## src/rtl/common_fifo_dffram_vr_pkg.sv

```systemverilog
`default_nettype none
// ============================================================================
// Module   : common_fifo_dffram_vr_pkg
// Brief    : Depth and pointer-width helpers shared by the DFF-RAM FIFO files.
// Revision : 1.0 - initial release
// ============================================================================
package common_fifo_dffram_vr_pkg;

  function automatic int unsigned fifo_depth(input int unsigned addr_width);
    return 32'd1 << addr_width;
  endfunction

  // One extra bit above the address distinguishes full from empty.
  function automatic int unsigned fifo_ptr_width(input int unsigned addr_width);
    return addr_width + 32'd1;
  endfunction

endpackage
`default_nettype wire

```

## src/rtl/common_dffram.sv

```systemverilog
`default_nettype none
// ============================================================================
// Module   : common_dffram
// Brief    : Flop-based RAM, write port A with bit mask, async read port B.
// Revision : 1.0 - initial release
// ============================================================================
module common_dffram
  import common_fifo_dffram_vr_pkg::*;
#(
  parameter int DATA_WIDTH = 8,
  parameter int ADDR_WIDTH = 2
) (
  input  logic                  clk,
  input  logic                  rst,
  input  logic                  i_ena,
  input  logic [DATA_WIDTH-1:0] i_wea,
  input  logic [ADDR_WIDTH-1:0] i_addra,
  input  logic [DATA_WIDTH-1:0] i_dina,
  input  logic [ADDR_WIDTH-1:0] i_addrb,
  output logic [DATA_WIDTH-1:0] o_doutb
);

  localparam int c_DEPTH = fifo_depth(ADDR_WIDTH);

  logic [DATA_WIDTH-1:0] r_mem [c_DEPTH];

  always_ff @(posedge clk) begin
    if (rst) begin
      for (int i = 0; i < c_DEPTH; i++) begin
        r_mem[i] <= '0;
      end
    end else if (i_ena) begin
      r_mem[i_addra] <= (r_mem[i_addra] & ~i_wea) | (i_dina & i_wea);
    end
  end

  // Read is combinational from the array, so a same-edge write is seen next cycle.
  assign o_doutb = r_mem[i_addrb];

endmodule
`default_nettype wire

```

## src/rtl/common_fifo_ptr.sv

```systemverilog
`default_nettype none
// ============================================================================
// Module   : common_fifo_ptr
// Brief    : Wrap-bit FIFO pointer with increment and load, synchronous reset.
// Revision : 1.0 - initial release
// ============================================================================
module common_fifo_ptr
  import common_fifo_dffram_vr_pkg::*;
#(
  parameter int ADDR_WIDTH = 2
) (
  input  logic                                 clk,
  input  logic                                 rst,
  input  logic                                 i_inc,
  input  logic                                 i_load,
  input  logic [fifo_ptr_width(ADDR_WIDTH)-1:0] i_load_val,
  output logic [fifo_ptr_width(ADDR_WIDTH)-1:0] o_ptr
);

  localparam int c_PTR_W = fifo_ptr_width(ADDR_WIDTH);

  logic [c_PTR_W-1:0] r_ptr;

  // Power-of-two depth: plain binary increment wraps the low bits and toggles the MSB.
  always_ff @(posedge clk) begin
    if (rst) begin
      r_ptr <= '0;
    end else if (i_load) begin
      r_ptr <= i_load_val;
    end else if (i_inc) begin
      r_ptr <= r_ptr + c_PTR_W'(1);
    end
  end

  assign o_ptr = r_ptr;

endmodule
`default_nettype wire

```

## src/rtl/common_fifo_dffram_vr.sv

```systemverilog
`default_nettype none
// ============================================================================
// Module   : common_fifo_dffram_vr
// Brief    : Fall-through valid/ready FIFO on a DFF RAM, with flush and flags.
// Revision : 1.0 - initial release
// ============================================================================
module common_fifo_dffram_vr
  import common_fifo_dffram_vr_pkg::*;
#(
  parameter int FIFO_DATA_WIDTH  = 8,
  parameter int FIFO_ADDR_WIDTH  = 2,
  parameter int FIFO_AFULL_LEVEL = (1 << FIFO_ADDR_WIDTH) - 1
) (
  input  logic                       clk,
  input  logic                       reset,
  input  logic                       flush,
  input  logic                       s_valid,
  output logic                       s_ready,
  input  logic [FIFO_DATA_WIDTH-1:0] s_data,
  output logic                       m_valid,
  input  logic                       m_ready,
  output logic [FIFO_DATA_WIDTH-1:0] m_data,
  output logic [FIFO_ADDR_WIDTH:0]   count,
  output logic                       full,
  output logic                       empty,
  output logic                       almost_full
);

  localparam int                         c_PTR_W   = fifo_ptr_width(FIFO_ADDR_WIDTH);
  localparam logic [c_PTR_W-1:0]         c_AFULL   = c_PTR_W'(FIFO_AFULL_LEVEL);
  localparam logic [FIFO_DATA_WIDTH-1:0] c_WEA_ALL = '1;

  logic [c_PTR_W-1:0] w_wr_ptr;
  logic [c_PTR_W-1:0] w_rd_ptr;
  logic               w_push;
  logic               w_pop;

  // Flags come only from registered pointers, so ready/valid never see s_valid/m_ready.
  assign empty       = (w_wr_ptr == w_rd_ptr);
  assign full        = (w_wr_ptr[FIFO_ADDR_WIDTH-1:0] == w_rd_ptr[FIFO_ADDR_WIDTH-1:0]) &&
                       (w_wr_ptr[FIFO_ADDR_WIDTH] != w_rd_ptr[FIFO_ADDR_WIDTH]);
  assign count       = w_wr_ptr - w_rd_ptr;
  assign almost_full = (count >= c_AFULL);
  assign s_ready     = ~full;
  assign m_valid     = ~empty;

  assign w_push = s_valid & s_ready;
  assign w_pop  = m_valid & m_ready;

  common_fifo_ptr #(
    .ADDR_WIDTH (FIFO_ADDR_WIDTH)
  ) u_wr_ptr (
    .clk        (clk),
    .rst        (reset),
    .i_inc      (w_push & ~flush),
    .i_load     (1'b0),
    .i_load_val (w_wr_ptr),
    .o_ptr      (w_wr_ptr)
  );

  // Flush drops everything queued by moving the read pointer onto the write pointer.
  common_fifo_ptr #(
    .ADDR_WIDTH (FIFO_ADDR_WIDTH)
  ) u_rd_ptr (
    .clk        (clk),
    .rst        (reset),
    .i_inc      (w_pop & ~flush),
    .i_load     (flush),
    .i_load_val (w_wr_ptr),
    .o_ptr      (w_rd_ptr)
  );

  common_dffram #(
    .DATA_WIDTH (FIFO_DATA_WIDTH),
    .ADDR_WIDTH (FIFO_ADDR_WIDTH)
  ) u_ram (
    .clk     (clk),
    .rst     (reset),
    .i_ena   (w_push & ~flush),
    .i_wea   (c_WEA_ALL),
    .i_addra (w_wr_ptr[FIFO_ADDR_WIDTH-1:0]),
    .i_dina  (s_data),
    .i_addrb (w_rd_ptr[FIFO_ADDR_WIDTH-1:0]),
    .o_doutb (m_data)
  );

endmodule
`default_nettype wire

```

## config.mk

```make
export PLATFORM = ihp-sg13g2
export DESIGN_NAME = common_fifo_dffram_vr
export DESIGN_NICKNAME = d
export VERILOG_FILES = /design/src/rtl/common_fifo_dffram_vr_pkg.sv /design/src/rtl/common_dffram.sv /design/src/rtl/common_fifo_ptr.sv /design/src/rtl/common_fifo_dffram_vr.sv
export SDC_FILE = /design/constraint.sdc
export NUM_CORES = 1
export LEC_CHECK = 0
export BUFFER_PORTS_ARGS = -buffer_cell sg13g2_buf_4
export CELL_PAD_IN_SITES_DETAIL_PLACEMENT = 1
export CELL_PAD_IN_SITES_GLOBAL_PLACEMENT = 1
export CORE_UTILIZATION = 32
export CTS_CLUSTER_DIAMETER = 50
export DETAILED_ROUTE_END_ITERATION = 10
export HOLD_SLACK_MARGIN = 0.08
export MAX_ROUTING_LAYER = Metal4
export PLACE_DENSITY = 0.66
export SKIP_CTS_REPAIR_TIMING = 1
export SYNTH_ARGS = -nofsm -noshare
export SYNTH_HDL_FRONTEND = slang
export SYNTH_SLANG_ARGS = --single-unit
```

## constraint.sdc

```tcl
create_clock -name clk -period 1.75 [get_ports clk]
set_clock_uncertainty 0.2 [all_clocks]
set_input_delay 0.2625 -clock clk [delete_from_list [all_inputs] [get_ports clk]]
set_output_delay 0.2625 -clock clk [all_outputs]
set_load 0.01 [all_outputs]
```

==> run summary, run 1 <==
Outcome: finished, final reports clean
Initial antenna violation count: 0
Syn Inst Count: 197
CTS buffer count: 9
Max stage delay on crit path: 0.24 ns
Max_slew headroom: 88.68%
Setup TNS: 0 ns
R2r setup slk: 0.26 ns
RSZ-0062 raised after global routing: false
Via count of the first global-routing pass: 1702
Worst min-delay path class: primary input to flop
Leakage power total: 0.4616 uW
Largest net degree at the start of global routing: 9
CP Class: flop to primary output
Routed WL per cell: 25.53 um
WL final: 7020 um
CTS max path bufs: 2
Most common cell in the netlist: nor2b_1
Ys Warns: 1
H-tree levels: 3
Die Wd: 147.0 um
FP Rows: 29
Grt ovf: 0
Diode count: 0
Main synth FF type: dfrbpq_1
DR pass1 iterations: 4
Top Ports: 29
Metal3 Track Usage GR: 7.782%
DIE AREA: 21600 um^2
Max-fanout violation count: 0
Vias per cell: 5.542
DRC viols: 0
Max Cap Viol: 0
Period minus WS final: 1.625 ns
Multiplexer share of the synthesized area: 23.02%
Via count: 1524
Slew Limit Fails: 0
Yosys reg bits: 40
Initial cell density of the core: 32.86%
Post-synth top cells: nor2b_1 (42), dfrbpq_1 (40), mux2_1 (33), a21oi_1 (9), buf_1 (9)
Synth top area cells: dfrbpq_1 (49%), mux2_1 (15%), nor2b_1 (9.5%)
R2r endpoint: u_ram.r_mem[2][7]$_SDFFCE_PN0P_
Slew @ Worst Pin: 0.2838 ns
Period utilization: 92.87%
CTS tree: built
Clock transition at the registers of the reported paths: 0.04 ns
GR peak layer: Metal2
Fillers: 839
CTS sink count: 40
Worst Reg2Reg Path Length in Cells: 4
CTS root buf: buf_4
Worst Path Max Fanout: 6
Final GP Congestion: 0.5629
# setup viols final: 0
CP arrival: 1.16 ns
Worst vdd ir: 1.974 mV
Hold depth: 3
Slowest library cell on the worst path: dfrbpq_1
Largest family of logic cells by synthesized area: multiplexers
Post-synthesis compound-gate area fraction: 3.571%
Required @ worst endpoint: 1.29 ns
Grt Metal2 use: 11.58%
RR Startpoint: u_rd_ptr.o_ptr[0]$_SDFFE_PP0P_
Post-synthesis simple-gate area fraction: 17.59%
Cell area after synthesis: 4012 um^2
P per Cell Area: 401.8 nW/um^2
Synthesis-to-layout area growth: 19.72%
Final core utilization: 39.34%
Tap Count: 0
Final Hold Violating Endpoints: 0
DP HPWL: 5260 um
Starting DRT DRC Count: 77
GR Metal4 Demand/Resource: 0%
Total track usage: 6.582%
Endpoint class of the critical path: primary output
Remaining antenna violation count: 0
First-pass GRT wire length: 11120 um
Max Freq: 0.6153 GHz
Seq/Total Area, Yosys: 48.85%
Yosys top cell by area: dfrbpq_1
Xor/xnor cell area share of the yosys netlist: 2.171%
Yosys cell types: 31
Synth Area per Inst: 20.36 um^2
Share of cells above drive strength 1: 16.73%
DIE HEIGHT: 147.0 um
Worst skew pair latency: 0.22 ns
Nets: 290
Core ar.: 12210 um^2
Worst hold endpoint: u_ram.r_mem[3][2]$_DFFE_PP_
Critical Path, Cell by Cell: xor2_1 > nor3_2 > buf_1 > inv_1 > buf_4
Startpoint Class: flop
Port Buf Inserts: 28
Min-delay src: reset
Share of the synthesized area in the top cell type: 48.85%
## sequential cells by signal, summed over array words and instances (netlist names), named ones only
| name | flops |
|---|---|
| u_rd_ptr.o_ptr | 3 |
| u_ram.r_mem | 32 |
| u_wr_ptr.o_ptr | 3 |
## kinds of logic after synthesis
family / count (synthesis)
buffers and inverters: 20
xor gates and xnor gates: 6
and+or+nand+nor: 73
muxes: 42
AOI/OAI and AO/OA: 15
DFF: 40
other: 1
## worst max path at each step
stage,cells after the start,end,start
after floorplan,5,u_ram.r_mem[0][0]$_SDFFCE_PN0P_,u_wr_ptr.o_ptr[0]$_SDFFE_PP0P_
after global placement,4,u_ram.r_mem[2][1]$_SDFFCE_PN0P_,u_rd_ptr.o_ptr[0]$_SDFFE_PP0P_
after detailed placement,4,u_ram.r_mem[2][7]$_SDFFCE_PN0P_,u_rd_ptr.o_ptr[0]$_SDFFE_PP0P_
after CTS,6,almost_full,u_wr_ptr.o_ptr[1]$_SDFFE_PP0P_
after global routing,5,s_ready,u_rd_ptr.o_ptr[0]$_SDFFE_PP0P_
final,5,s_ready,u_rd_ptr.o_ptr[0]$_SDFFE_PP0P_
## power by group
group	internal [uW]	switching (uW)	total, uW
sequential	1270	15.3	1290
clock	188	200	389
combinational	144	109	252
total	1600	324	1930
## layout make-up
class                           count  area [um^2]  area share, %
Tie cell                           40        290.3          6.045
Multi-Input combinational cell    136         1860          38.72
Clock buffer                        9        130.6          2.720
Inverter                            6        32.66         0.6800
Sequential cell                    40         1960          40.80
Timing Repair Buffer               44        529.8          11.03
## per-stage QoR
step           power (uW)  cell area, um^2  hold WS, ns  std cells  setup slack, ns
2_1_floorplan        1464             4295       0.1620        236           0.2021
3_3_place_gp         1557             4670       0.1732        266           0.2866
3_5_place_dp         1559             4670       0.1762        266           0.2493
4_1_cts              1949             4801       0.1074        275          0.06548
5_1_grt              2005             4803       0.1119        275        0.0004482
6_report             1930             4803       0.1184        275           0.1247
## routing by layer
layer / up-vias / routed length, um
Metal2: 682 / 3738
Metal5: - / 0
Metal1: 838 / -
Metal3: 4 / 3263
Metal4: 0 / 18
## layout by cell type, fill, tap and decap left out
| master | n |
|---|---|
| nor2b_1 | 42 |
| xnor2_1 | 3 |
| nand2b_1 | 1 |
| mux2_2 | 1 |
| o21ai_1 | 3 |
| dfrbpq_1 | 40 |
| mux4_1 | 8 |
| nand3_1 | 1 |
| nor3_1 | 4 |
| nor2_1 | 8 |
| a21oi_1 | 9 |
| a22oi_1 | 2 |
| nor4_1 | 3 |
| or4_1 | 3 |
| inv_1 | 6 |
| or2_1 | 1 |
| nand3b_1 | 2 |
| or3_2 | 1 |
| nor3_2 | 1 |
| xor2_1 | 3 |
| nand2_1 | 3 |
| buf_2 | 4 |
| tiehi | 40 |
| nand2b_2 | 1 |
| a21o_1 | 1 |
| and3_1 | 1 |
| nor4_2 | 1 |
| mux2_1 | 33 |
| buf_1 | 12 |
| buf_4 | 37 |
## worst max-delay path: cells and delay by family (launching register included)
family | cells | cell delay, ns
AND/OR/NAND/NOR | 1 | 0.20
buffers and inverters | 3 | 0.32
flip-flops | 1 | 0.24
XOR/XNOR | 1 | 0.18
No activity file was read; power rests on OpenSTA's default activity.
==> run 2, diff against run 1 <==
clock period = 1.5 ns   (was 1.75 ns; I/O delays follow)
==> run 2 against run 1 <==
- die area did not move
- clock-buffer cell count increased by 7
- via count is 5.4% higher
- clock power is 36% higher
- worst hold slack got worse by 0.023 ns
- register-to-register slack got worse by 0.15 ns
- sequential share of layout area is 2.0 points lower
- utilization grew 2.2 points
- critical path depth stayed put
- total power increased by 22%
- first-iteration DRC count is 35% lower
- cell count up 7.6%
- critical endpoint is now almost_full
- highest routed layer unchanged
==> run summary, run 2 (synthesis gave the netlist of run 1 again) <==
Outcome: finished, final reports clean
Top Ports: 29 (unchanged)
CTS root buf: buf_4
CP arrival: 1.01 ns (-0.15 ns)
Hold depth: 3 (unchanged)
Area after DPL: 4765 um^2 (+2.0%)
Leakage power total: 0.4446 uW (-3.7%)
Setup TNS: 0 ns (unchanged)
Core ar.: 12210 um^2 (unchanged)
DR pass1 iterations: 4 (unchanged)
Grt ovf: 0 (unchanged)
H-tree levels: 3 (unchanged)
CTS tree: built
Endpoint class of the critical path: primary output
Final GP Congestion: 0.5603 (-0.46%)
Worst setup startpoint: u_rd_ptr.o_ptr[0]$_SDFFE_PP0P_
Worst min-delay path class: primary input to flop
DIE AREA: 21600 um^2 (unchanged)
Period utilization: 95.89%
Total power: 2347 uW (+22%)
Critical Path, Cell by Cell: nor2b_2 > a21o_1 > a21oi_1 > o21ai_1 > buf_4
Max-fanout violation count: 0 (unchanged)
P per Cell Area: 463.0 nW/um^2 (+15%)
Slowest library cell on the worst path: dfrbpq_2
Share of cells above drive strength 1: 19.93% (+3.2 points)
Max stage delay on crit path: 0.22 ns (-0.02 ns)
Hold WS: 0.09549 ns (-0.02287 ns)
Period minus WS final: 1.438 ns
Worst Reg2Reg Path Length in Cells: 6 (+2)
Final instance area: 5069 um^2 (+5.6%)
Max Freq: 0.6952 GHz
DP HPWL: 5296 um (+0.70%)
Worst Path Max Fanout: 5 (-1)
FP Rows: 29 (unchanged)
Max Cap Viol: 0 (unchanged)
Die Wd: 147.0 um (unchanged)
WL final: 7234 um (+3.0%)
Max_slew headroom: 88.69% (about the same)
Biggest register: u_ram.r_mem
DIE HEIGHT: 147.0 um (unchanged)
Worst skew pair latency: 0.23 ns (about the same)
CTS buffer count: 9 (unchanged)
Initial antenna violation count: 0 (unchanged)
CTS max path bufs: 2 (unchanged)
Crit-path leading delay family: compound AO/OA/AOI/OAI gates
First-pass GRT wire length: 11500 um (+3.4%)
Starting DRT DRC Count: 50 (-35%)
Slew @ Worst Pin: 0.2837 ns (-0.0001729 ns)
Port Buf Inserts: 28 (unchanged)
Levels on crit path: 5 (unchanged)
Via count: 1606 (+5.4%)
Vias per cell: 5.426 (-2.1%)
Min-delay src: s_data[3]
Final Hold Violating Endpoints: 0 (unchanged)
Initial cell density of the core: 32.86% (unchanged)
Synthesis-to-layout area growth: 26.37%
CTS sink count: 40 (unchanged)
Largest net degree at the start of global routing: 9 (unchanged)
Largest register FFs: 32 (unchanged)
Nets: 304 (+4.8%)
Clock transition at the registers of the reported paths: 0.05 ns (about the same)
Required @ worst endpoint: 1.07 ns (-0.22 ns)
Via count of the first global-routing pass: 1803 (+5.9%)
Total track usage: 6.763% (+0.18 points)
RR Startpoint: u_rd_ptr.o_ptr[2]$_SDFFE_PP0P_
Startpoint Class: flop
CP Buf/Inv Count: 1 (-2)
Worst vdd ir: 3.646 mV (+85%)
Diode count: 0 (unchanged)
Most frequent cells in the layout: nor2b_1 (41), buf_4 (41), tiehi (40)
RSZ-0062 raised after global routing: true
DRC viols: 0 (unchanged)
# setup viols final: 0 (unchanged)
CP Class: flop to primary output
Tap Count: 0 (unchanged)
Slew Limit Fails: 0 (unchanged)
Remaining antenna violation count: 0 (unchanged)
Routed WL per cell: 24.44 um (-4.3%)
==> run 2: path summary, 6_finish.rpt <==
kind	to	slack (ns)
min reg2reg	u_ram.r_mem[2][2]$_SDFFCE_PN0P_	0.19
min	u_ram.r_mem[1][3]$_SDFFCE_PN0P_	0.1
max	almost_full	0.06
max reg2reg	u_ram.r_mem[0][7]$_SDFFCE_PN0P_	0.11
==> run 2: routing by layer <==
metal   vias to the layer above  track usage (%)  wire length [um]
Metal3                        6            7.424              3096
Metal5                        -                -                 0
Metal1                      880                -                 -
Metal2                      720            12.66              4102
Metal4                        0                0                35
==> run 2: stage by stage <==
step | cells | setup WS (ns) | utilization [%]
floorplan | 236 | -0.03216 | -
global placement | 273 | 0.1469 | 39.03
detailed placement | 273 | 0.1409 | 39.03
CTS | 289 | -0.07565 | 40.52
global route | 296 | -0.02812 | 41.53
finish | 296 | 0.06165 | 41.53
==> run 2: worst min-delay path, cell delays in order <==
cell	delay (ns)
buf_4	0.05
nor2b_1	0.09
mux2_1	0.12
==> run 2: cell type report <==
class / instances / area [um^2]
sequential: 40 / 1969
fill: 844 / 7138
tie: 40 / 290.3
inverter: 6 / 34.47
clock buffer: 16 / 181.4
multi-input combinational: 136 / 1863
timing repair buffer: 58 / 731.2
==> run 2: report_power, final <==
part	switching, uW	internal, uW	total, uW
clock	258	272	530
sequential	17.1	1490	1500
combinational	130	183	314
==> run 3, diff against run 2 <==
CORE_UTILIZATION = 48   (was 32)
PLACE_DENSITY = 0.9   (was 0.66)
RECOVER_POWER = 100   (was not set)
==> run 3 against run 2 <==
- the flow now finishes with violations (setup timing)
- global-route usage is 3.0 points higher
- clock power rose by 2%
- critical path depth grew 2
- sequential share of layout area decreased by 0.82 points
- register-to-register slack worse by 0.11 ns
- worst hold slack got worse by 0.00061 ns
- combinational power grew 13%
- sequential power is essentially flat
- maximum frequency decreased by 5.9%
- clock-buffer cell count unchanged
- critical endpoint is now m_valid
- largest power group unchanged
==> run summary, run 3 (synthesis gave the netlist of run 1 again) <==
Outcome: finished, violations left
Failing checks: setup timing
DRT Metal2 WL: 5595 um (+36%)
Slew Limit Fails: 0 (unchanged)
# setup viols final: 4 (+4)
DP HPWL: 5537 um (+4.5%)
Max Freq: 0.6543 GHz (-5.9%)
Fillers: 493 (-42%)
Required @ worst endpoint: 1.07 ns (about the same)
Die Wd: 126.4 um (-14%)
CP Class: flop to primary output
Multi-input logic area: 1871 um^2 (+0.39%)
Startpoint Class: flop
CP arrival: 1.10 ns (+0.09 ns)
Worst min-delay path class: primary input to flop
Clk pwr share: 22.6% (about the same)
Total track usage: 9.736% (+3.0 points)
Period utilization: 101.9% (+6.0 points)
Leakage power total: 0.1671 uW (-62%)
Synthesis-to-layout area growth: 29.08%
WL final: 9202 um (+27%)
Max Cap Viol: 0 (unchanged)
Endpoint class of the critical path: primary output
P per Cell Area: 464.8 nW/um^2 (+0.39%)
Port Buf Inserts: 28 (unchanged)
Tap Count: 0 (unchanged)
Final core utilization: 65.65% (+24 points)
Register Area: 1969 um^2 (unchanged)
Final instance area: 5178 um^2 (+2.1%)
First-pass GRT wire length: 11830 um (+2.9%)
Sw Share: 18.66% (+1.4 points)
Top Ports: 29 (unchanged)
Pint: 1958 uW (+0.82%)
Worst vdd ir: 3.540 mV (-2.9%)
Area after DPL: 4761 um^2 (about the same)
Largest net degree at the start of global routing: 9 (unchanged)
Remaining antenna violation count: 0 (unchanged)
Power share of the combinational group: 14.7% (+1.3 points)
Leading cell type in the layout, fill and taps excluded: nor2b_1
Largest register FFs: 32 (unchanged)
Fin worst setup slack: -0.02834 ns (-0.09000 ns)
Routed WL per cell: 29.97 um (+23%)
DIE AREA: 15980 um^2 (-26%)
Slowest library cell on the worst path: dfrbpq_2
Crit-path leading delay family: buffers and inverters
Worst skew pair latency: 0.23 ns (about the same)
Initial antenna violation count: 0 (unchanged)
Metal4 wire length: 233 um (+570%)
Max stage delay on crit path: 0.23 ns (about the same)
Final Hold Violating Endpoints: 0 (unchanged)
Via count of the first global-routing pass: 1788 (-0.83%)
Final GP Congestion: 0.5678 (+1.3%)
CTS max path bufs: 2 (unchanged)
Critical Path, Cell by Cell: buf_8 > xnor2_1 > buf_1 > nand2_2 > nor2_2 > inv_2 > buf_4
Max_slew headroom: 87.91% (-0.77 points)
CTS tree: built
Core ar.: 7887 um^2 (-35%)
Clock transition at the registers of the reported paths: 0.05 ns (about the same)
H-tree levels: 3 (unchanged)
Most frequent cells in the layout: nor2b_1 (41), tiehi (40), buf_4 (40)
Setup TNS: -0.07326 ns (-0.07326 ns)
DR pass1 iterations: 4 (unchanged)
DRC viols: 0 (unchanged)
RSZ-0062 raised after global routing: true
CTS buffer count: 9 (unchanged)
Nets: 315 (+3.6%)
Grt ovf: 0 (unchanged)
Vias per cell: 5.876 (+8.3%)
Sequential power share: 62.7% (-1.3 points)
Initial cell density of the core: 50.86% (+18 points)
Switching pwr: 449.3 uW (+11%)
Routed wl Metal3: 3373 um (+8.9%)
Worst Path Max Fanout: 5 (unchanged)
DR top layer: Metal4
CTS root buf: buf_4
Biggest register: u_ram.r_mem
DIE HEIGHT: 126.4 um (-14%)
Starting DRT DRC Count: 106 (+110%)
FP Rows: 23 (-21%)
R2r setup slk: 0 ns (-0.11 ns)
CTS sink count: 40 (unchanged)
Diode count: 0 (unchanged)
Share of cells above drive strength 1: 19.87% (-0.063 points)
Period minus WS final: 1.528 ns (+0.09000 ns)
Via count: 1804 (+12%)
CP Buf/Inv Count: 4 (+3)
Max-fanout violation count: 0 (unchanged)
Slew @ Worst Pin: 0.3030 ns (+0.01935 ns)
-- run 3: layout make-up --
| cell class | count | share of cell area (%) |
|---|---|---|
| tie cells | 40 | 5.606 |
| multi-input cells | 136 | 36.12 |
| inverters | 6 | 0.7008 |
| clock buffers | 16 | 3.504 |
| flip-flops and latches | 40 | 38.02 |
| repair buffers | 69 | 16.05 |
-- run 3: worst min-delay path: cells and delay by family --
kind	cells	cell delay, ns
AND/OR/NAND/NOR	1	0.10
multiplexers	1	0.12
buffers and inverters	1	0.05
-- run 3: power by group through the flow --
| stage | sequential (uW) | clock, uW | combinational [uW] |
|---|---|---|---|
| after global routing | 1510 | 600 | 379 |
| final | 1510 | 543 | 355 |
| after CTS | 1510 | 540 | 306 |
| after global placement | 1520 | 0 | 297 |
| after floorplan | 1510 | 0 | 196 |
| after detailed placement | 1520 | 0 | 303 |
-- run 3: routing by layer --
| layer | GRT usage (%) | up-vias |
|---|---|---|
| Metal1 | - | 902 |
| Metal5 | - | - |
| Metal2 | 19.03 | 861 |
| Metal3 | 10.07 | 41 |
| Metal4 | 0 | 0 |
-- run 3: worst paths after layout --
| kind | to | cells after the start | start |
|---|---|---|---|
| worst max register to register | u_ram.r_mem[3][0]$_DFFE_PP_ | 6 | u_wr_ptr.o_ptr[1]$_SDFFE_PP0P_ |
| worst max-delay path | m_valid | 7 | u_wr_ptr.o_ptr[1]$_SDFFE_PP0P_ |
| worst min register to register | u_ram.r_mem[1][1]$_SDFFCE_PN0P_ | 2 | u_ram.r_mem[1][1]$_SDFFCE_PN0P_ |
| worst min-delay path | u_ram.r_mem[2][5]$_SDFFCE_PN0P_ | 3 | s_data[5] |
-- run 3: stage by stage --
step	instances	power [uW]	setup WS, ns	hold slack (ns)
after floorplan	236	1708	-0.03216	0.1620
after global placement	272	1819	0.1517	0.1462
after detailed placement	272	1827	0.1053	0.1742
after CTS	288	2353	-0.1640	0.04327
after global routing	307	2488	-0.09092	0.08157
final	307	2407	-0.02834	0.09488
